**src/rtl/hpb_pkg.sv**
```systemverilog
// Shared definitions for the HPB write arbiter: FSM state encoding and default sizing.
package hpb_pkg;

  typedef enum logic [1:0] {
    IDLE = 2'd0,
    WAIT = 2'd1,
    ACK  = 2'd2
  } hpb_state_e;

  localparam int HPB_RCB_RAM_WIDTH = 64;
  localparam int HPB_TIMEOUT_CYC   = 255;

endpackage

```
**src/rtl/hpb_rr_arb.sv**
```systemverilog
// Combinational round-robin selector: first requester strictly after ptr wins.
module hpb_rr_arb #(
  parameter int NUM_REQ = 4
) (
  input  logic [NUM_REQ-1:0]         req,
  input  logic [$clog2(NUM_REQ)-1:0] ptr,
  output logic [NUM_REQ-1:0]         gnt,
  output logic [$clog2(NUM_REQ)-1:0] gnt_idx,
  output logic                       gnt_vld
);

  localparam int IW = $clog2(NUM_REQ);

  logic [IW-1:0] idx;

  // Scan from the farthest candidate to the nearest so the nearest requester overwrites.
  always_comb begin
    gnt     = '0;
    gnt_idx = '0;
    gnt_vld = 1'b0;
    idx     = '0;
    for (int i = NUM_REQ; i >= 1; i--) begin
      idx = IW'((int'(ptr) + i) % NUM_REQ);
      if (req[idx]) begin
        gnt      = '0;
        gnt[idx] = 1'b1;
        gnt_idx  = idx;
        gnt_vld  = 1'b1;
      end
    end
  end

endmodule

```
**src/rtl/hpb_wr_arb.sv**
```systemverilog
// Arbitrates NUM_REQ write requesters onto the single HPB write port of the RCB RAM,
// with a per-write timeout and a saturating count of timed-out writes.
module hpb_wr_arb
  import hpb_pkg::*;
#(
  parameter int RCB_RAM_WIDTH = HPB_RCB_RAM_WIDTH,
  parameter int NUM_REQ       = 4,
  parameter int TIMEOUT_CYC   = HPB_TIMEOUT_CYC
) (
  input  logic                                        clk,
  input  logic                                        reset_n,
  input  logic [NUM_REQ-1:0]                          req,
  input  logic [NUM_REQ-1:0]                          req_addr,
  input  logic [NUM_REQ-1:0][RCB_RAM_WIDTH-1:0]       req_data,
  input  logic [NUM_REQ-1:0][RCB_RAM_WIDTH/8-1:0]     req_en,
  output logic [NUM_REQ-1:0]                          ack,
  output logic                                        err,
  output logic                                        hpb_wr_addr,
  output logic [RCB_RAM_WIDTH-1:0]                    hpb_wr_data,
  output logic [RCB_RAM_WIDTH/8-1:0]                  hpb_wr_en,
  output logic                                        hpb_wr_req,
  input  logic                                        rcb_wr_done,
  output logic                                        busy,
  output logic [15:0]                                 timeout_cnt
);

  localparam int BW = RCB_RAM_WIDTH / 8;
  localparam int IW = $clog2(NUM_REQ);

  hpb_state_e          state_q, state_d;
  logic [IW-1:0]       ptr_q, ptr_d;
  logic [NUM_REQ-1:0]  gnt_q, gnt_d;
  logic [15:0]         cnt_q, cnt_d;
  logic [15:0]         timeout_cnt_q, timeout_cnt_d;
  logic [NUM_REQ-1:0]  ack_q, ack_d;
  logic                err_q, err_d;
  logic                addr_q, addr_d;
  logic [RCB_RAM_WIDTH-1:0] data_q, data_d;
  logic [BW-1:0]       en_q, en_d;
  logic                wr_req_q, wr_req_d;
  logic                busy_q, busy_d;

  logic [NUM_REQ-1:0]  arb_gnt;
  logic [IW-1:0]       arb_idx;
  logic                arb_vld;
  logic                timeout_hit;

  hpb_rr_arb #(.NUM_REQ(NUM_REQ)) u_rr_arb (
    .req     (req),
    .ptr     (ptr_q),
    .gnt     (arb_gnt),
    .gnt_idx (arb_idx),
    .gnt_vld (arb_vld)
  );

  // cnt_q counts completed WAIT cycles, so the current cycle is number cnt_q+1.
  assign timeout_hit = (32'(cnt_q) + 32'd1) >= 32'(TIMEOUT_CYC);

  always_comb begin
    state_d       = state_q;
    ptr_d         = ptr_q;
    gnt_d         = gnt_q;
    cnt_d         = cnt_q;
    timeout_cnt_d = timeout_cnt_q;
    ack_d         = '0;
    err_d         = 1'b0;
    addr_d        = addr_q;
    data_d        = data_q;
    en_d          = en_q;
    case (state_q)
      IDLE: begin
        if (arb_vld) begin
          state_d = WAIT;
          ptr_d   = arb_idx;
          gnt_d   = arb_gnt;
          cnt_d   = '0;
          addr_d  = req_addr[arb_idx];
          data_d  = req_data[arb_idx];
          en_d    = req_en[arb_idx];
        end
      end
      WAIT: begin
        if (rcb_wr_done) begin
          state_d = ACK;
          ack_d   = gnt_q;
        end else if (timeout_hit) begin
          state_d       = ACK;
          ack_d         = gnt_q;
          err_d         = 1'b1;
          timeout_cnt_d = (timeout_cnt_q == 16'hFFFF) ? timeout_cnt_q : timeout_cnt_q + 16'd1;
        end else begin
          cnt_d = cnt_q + 16'd1;
        end
      end
      default: state_d = IDLE;
    endcase
    wr_req_d = (state_d == WAIT);
    busy_d   = (state_d != IDLE);
  end

  always_ff @(posedge clk or negedge reset_n) begin
    if (!reset_n) begin
      state_q       <= IDLE;
      ptr_q         <= IW'(NUM_REQ - 1);
      gnt_q         <= '0;
      cnt_q         <= '0;
      timeout_cnt_q <= '0;
      ack_q         <= '0;
      err_q         <= 1'b0;
      addr_q        <= 1'b0;
      data_q        <= '0;
      en_q          <= '0;
      wr_req_q      <= 1'b0;
      busy_q        <= 1'b0;
    end else begin
      state_q       <= state_d;
      ptr_q         <= ptr_d;
      gnt_q         <= gnt_d;
      cnt_q         <= cnt_d;
      timeout_cnt_q <= timeout_cnt_d;
      ack_q         <= ack_d;
      err_q         <= err_d;
      addr_q        <= addr_d;
      data_q        <= data_d;
      en_q          <= en_d;
      wr_req_q      <= wr_req_d;
      busy_q        <= busy_d;
    end
  end

  assign ack         = ack_q;
  assign err         = err_q;
  assign hpb_wr_addr = addr_q;
  assign hpb_wr_data = data_q;
  assign hpb_wr_en   = en_q;
  assign hpb_wr_req  = wr_req_q;
  assign busy        = busy_q;
  assign timeout_cnt = timeout_cnt_q;

endmodule

```
**config.mk**
```make
export PLATFORM = ihp-sg13g2
export DESIGN_NAME = hpb_wr_arb
export DESIGN_NICKNAME = d
export VERILOG_FILES = /design/src/rtl/hpb_pkg.sv /design/src/rtl/hpb_rr_arb.sv /design/src/rtl/hpb_wr_arb.sv
export SDC_FILE = /design/constraint.sdc
export NUM_CORES = 1
export LEC_CHECK = 0
export BUFFER_PORTS_ARGS = -buffer_cell sg13g2_buf_2
export CORE_AREA = 25 25 193 196
export DETAILED_ROUTE_END_ITERATION = 12
export DIE_AREA = 0 0 218 221
export GPL_ROUTABILITY_DRIVEN = 0
export HOLD_SLACK_MARGIN = 0.08
export PLACE_DENSITY = 0.82
export SLEW_MARGIN = 40
export SYNTH_ARGS = -nofsm -noshare
export SYNTH_HDL_FRONTEND = slang
export SYNTH_SLANG_ARGS = --single-unit
```
**constraint.sdc**
```tcl
create_clock -name clk -period 2 [get_ports clk]
set_clock_uncertainty 0.15 [all_clocks]
set_input_delay 0.1 -clock clk [delete_from_list [all_inputs] [get_ports clk]]
set_output_delay 0.1 -clock clk [all_outputs]
set_load 0.01 [all_outputs]
```
==> impl_results.md <==
- Reg2Reg Depth: 9
- Initial Util: 0.448
- Uppermost layer routed: Metal5
- DP Wirelength: 33200 µm
- Num rows: 44
- Yosys reg bits: 119
- Area leader, netlist: dfrbpq_1
- Min Tclk post-route: 2.04 ns
- Via count: 9739
- First-pass GRT wire length: 75900 µm
- Top cells by count, synth: mux2_1, dfrbpq_1, nor2_1
- Clock Latency Late Sink: 0.37 ns
- Post-Syn Nets: 1024
- Slew margin rel.: 0.877
- Pins Over Slew Limit: 0
- Yosys top cell area share: 0.467
- Die Span Y: 221 µm
- Worst reg-to-reg setup slack: -0.01 ns
- Compound-cell area share of the yosys netlist: 0.0979
- Period utilisation layout: 1.02
- Die area: 48200 µm²
- Final Hold Fails: 0
- Crit start category: input pin
- Residual DRC: 0
- Worst Max-Slew Pin Slew: 0.309 ns
- Mapped Cells: 725
- Reg power frac: 0.346
- Antenna Nets Post-Route: 0
- Total leakage power: 623 nW
- Area Growth Syn to Fin: 82.4%
- CP required: 2.08 ns
- Sink Count: 119
- Clock power share: 0.244
- XOR/XNOR Fraction of Synth Area: 0.0116
- Reg2reg start: ptr_q[0]$_DFFE_PN1P_
- Hold path startpoint: cnt_q[12]$_DFFE_PN0P_
- Post-CTS setup buffers: 0
- Hold Crit Depth: 1
- CP arrival: 2.12 ns
- Die width: 218 µm
- Routed len/inst: 39.5 µm
- N_taps: 0
- DR WL Metal3: 21900 µm
- Drt via density: 6.43
- CP endpoint kind: register
- Max-fanout violation count: 1
- H-tree depth: 5
- Most common cell in the netlist: mux2_1
- Ant diodes: 0
- Yosys cell types: 29
- P_int: 9.75 mW
- Metal2 wire length: 28700 µm
- Initial antenna violation count: 0
- Synth warnings: 1
- Core area: 27900 µm²
- Post-Syn Area per Cell: 17.2 µm²
- Critical path peak fanout: 8
- RSZ-0062 raised after global routing: true
- Critical path type: input pin to register
- Failing checks: fanout limit, setup timing
- Initial DRC count: 1219
- Post-synthesis mux area share: 0.214
- CTS tree: built
- Final Util: 0.817
- TritonCTS buffer count: 49
- Cell area power density: 607 nW/µm²
- GRT Total Usage: 0.144
- Reg2Reg Capture Point: hpb_wr_data[18]$_DFFE_PN0P_
- Cell area after layout: 22800 µm²
- Largest net degree at the start of global routing: 17
- Max Freq: 490 MHz
- Vias in the first global route: 9087
- First-pass DRT Iterations: 5
- Final WL: 59800 µm
- Post-Synthesis Cell Area: 12500 µm²
- Status: finished with violations
- VDD IR max: 0.00931 V
- Switching share of total power: 0.294
- Gr ovfl total: 0
- Net switching power: 4.07 mW
- Comb power frac: 0.410
- Clock Path Buffers: 3
- Register area share after synthesis: 0.467
- Root Buffer: buf_8
- Setup WS post-layout: -0.0419 ns
- Io pins: 395
- Hold Crit Endpoint: cnt_q[12]$_DFFE_PN0P_
- Top post-synthesis cells by area: dfrbpq_1, mux2_1, nor2_1
- Layout cell share with drive strength beyond 1: 0.310
- CTS clk-pin slew, worst paths: 0.02 ns
- Class of the worst hold path: register to register
- Main combinational cell family by area after synthesis: multiplexers
- Simple logic cell fraction of the synthesized area: 0.147
- Post-DP Area: 16300 µm²
- IO Port Bufs: 394
- Final setup viols: 3
- Wire length on Metal4: 8830 µm
- Max_cap viols: 0
- Ys flop type: dfrbpq_1
- Fin nets: 1807
-- worst max path at each step --
stage | from | to | slack [ns] | cells after the start
3_3_place_gp | req[3] | hpb_wr_data[57]$_DFFE_PN0P_ | 0.31 | 9
4_1_cts | ptr_q[1]$_DFFE_PN1P_ | hpb_wr_data[43]$_DFFE_PN0P_ | 0.02 | 10
6_report | req[3] | hpb_wr_data[18]$_DFFE_PN0P_ | -0.04 | 11
2_1_floorplan | state_q[0]$_DFF_PN0_ | timeout_cnt[13]$_DFFE_PN0P_ | 0.56 | 8
3_5_place_dp | req[3] | hpb_wr_data[58]$_DFFE_PN0P_ | 0.27 | 9
5_1_grt | ptr_q[1]$_DFFE_PN1P_ | hpb_wr_data[19]$_DFFE_PN0P_ | -0.10 | 10
-- sequential cells by signal, summed over array words and instances, names as in the netlist --
register and flops:
state_q 2, gnt_q 4, busy 1, hpb_wr_data 64, ack 4, ptr_q 2, err 1, hpb_wr_addr 1
cnt_q 16, hpb_wr_en 8, timeout_cnt 16
-- cell usage in the layout (no fill, tap or decap), drive strengths merged, types with 2 or more instances in the layout --
cell type    synthesis  final
nand2b              11     11
nor2               111    111
nor3                34     34
a21oi               14     14
nor4                 4      4
mux2               145    145
or3                  2      2
and2                17     17
a21o                 2      2
and3                 2      2
inv                 51     60
o21ai               66     66
a22oi               42     42
dlygate4sd3          0    299
buf                 53    535
nor2b                2      2
nand4                9      9
xnor2                9      9
nand2               17     17
dfrbpq             119    119
nand3                7      7
or2                  4      4
-- cell families (layout without fill, tap and decap cells) --
group	Yosys count	in the layout
multiplexers	146	146
AND/OR/NAND/NOR	221	221
XOR/XNOR	10	10
AO/OA/AOI/OAI	125	125
buffers and inverters	104	894
flip-flops	119	119
-- worst max-delay path, cell delays in order --
cell and delay, ns:
dlygate4sd3_1 0.36, buf_2 0.12, nand2_1 0.09, nand3_1 0.12, a21oi_2 0.09, buf_4 0.13, buf_1 0.23, mux2_1 0.22
dlygate4sd3_1 0.40, a22oi_1 0.16, o21ai_1 0.11
-- power by group through the flow --
stage | registers [mW] | logic, mW | clock network, mW
6_report | 4.78 | 5.67 | 3.36
5_1_grt | 4.82 | 5.97 | 3.50
4_1_cts | 4.69 | 4.97 | 3.34
3_5_place_dp | 4.70 | 4.10 | 0
3_3_place_gp | 4.68 | 4.03 | 0
2_1_floorplan | 4.78 | 2.50 | 0
-- per-layer routing --
| layer | GRT usage | vias up |
|---|---|---|
| Metal1 | - | 4185 |
| Metal2 | 0.379 | 4576 |
| Metal3 | 0.196 | 931 |
| Metal4 | 0.0274 | 47 |
| Metal5 | 0 | - |
-- stage by stage --
stage               hold slack, ns  setup WS [ns]  setup TNS (ns)  std cells  power [mW]
floorplan                   0.0470          0.564               0        725        7.28
global placement             0.114          0.310               0       1158        8.71
detailed placement           0.115          0.273               0       1158        8.80
CTS                         -0.135         0.0199               0       1461        13.0
global route                 0.134         -0.103          -0.520       1515        14.3
finish                       0.119        -0.0419         -0.0687       1515        13.8
-- cell type report --
type	instances	area (µm²)
clock buffers	49	1500
clock inverters	9	49.0
fillers	818	5100
inverters	51	279
multi-input cells	502	5880
flip-flops and latches	119	5830
repair buffers	785	9220
-- repair_timing --
action	4_1_cts	5_1_grt
gates resized for setup	0	22
setup endpoints to repair	0	50
hold endpoints to repair	102	29
hold buffers	245	54
No activity file was read; power rests on OpenSTA's default activity.
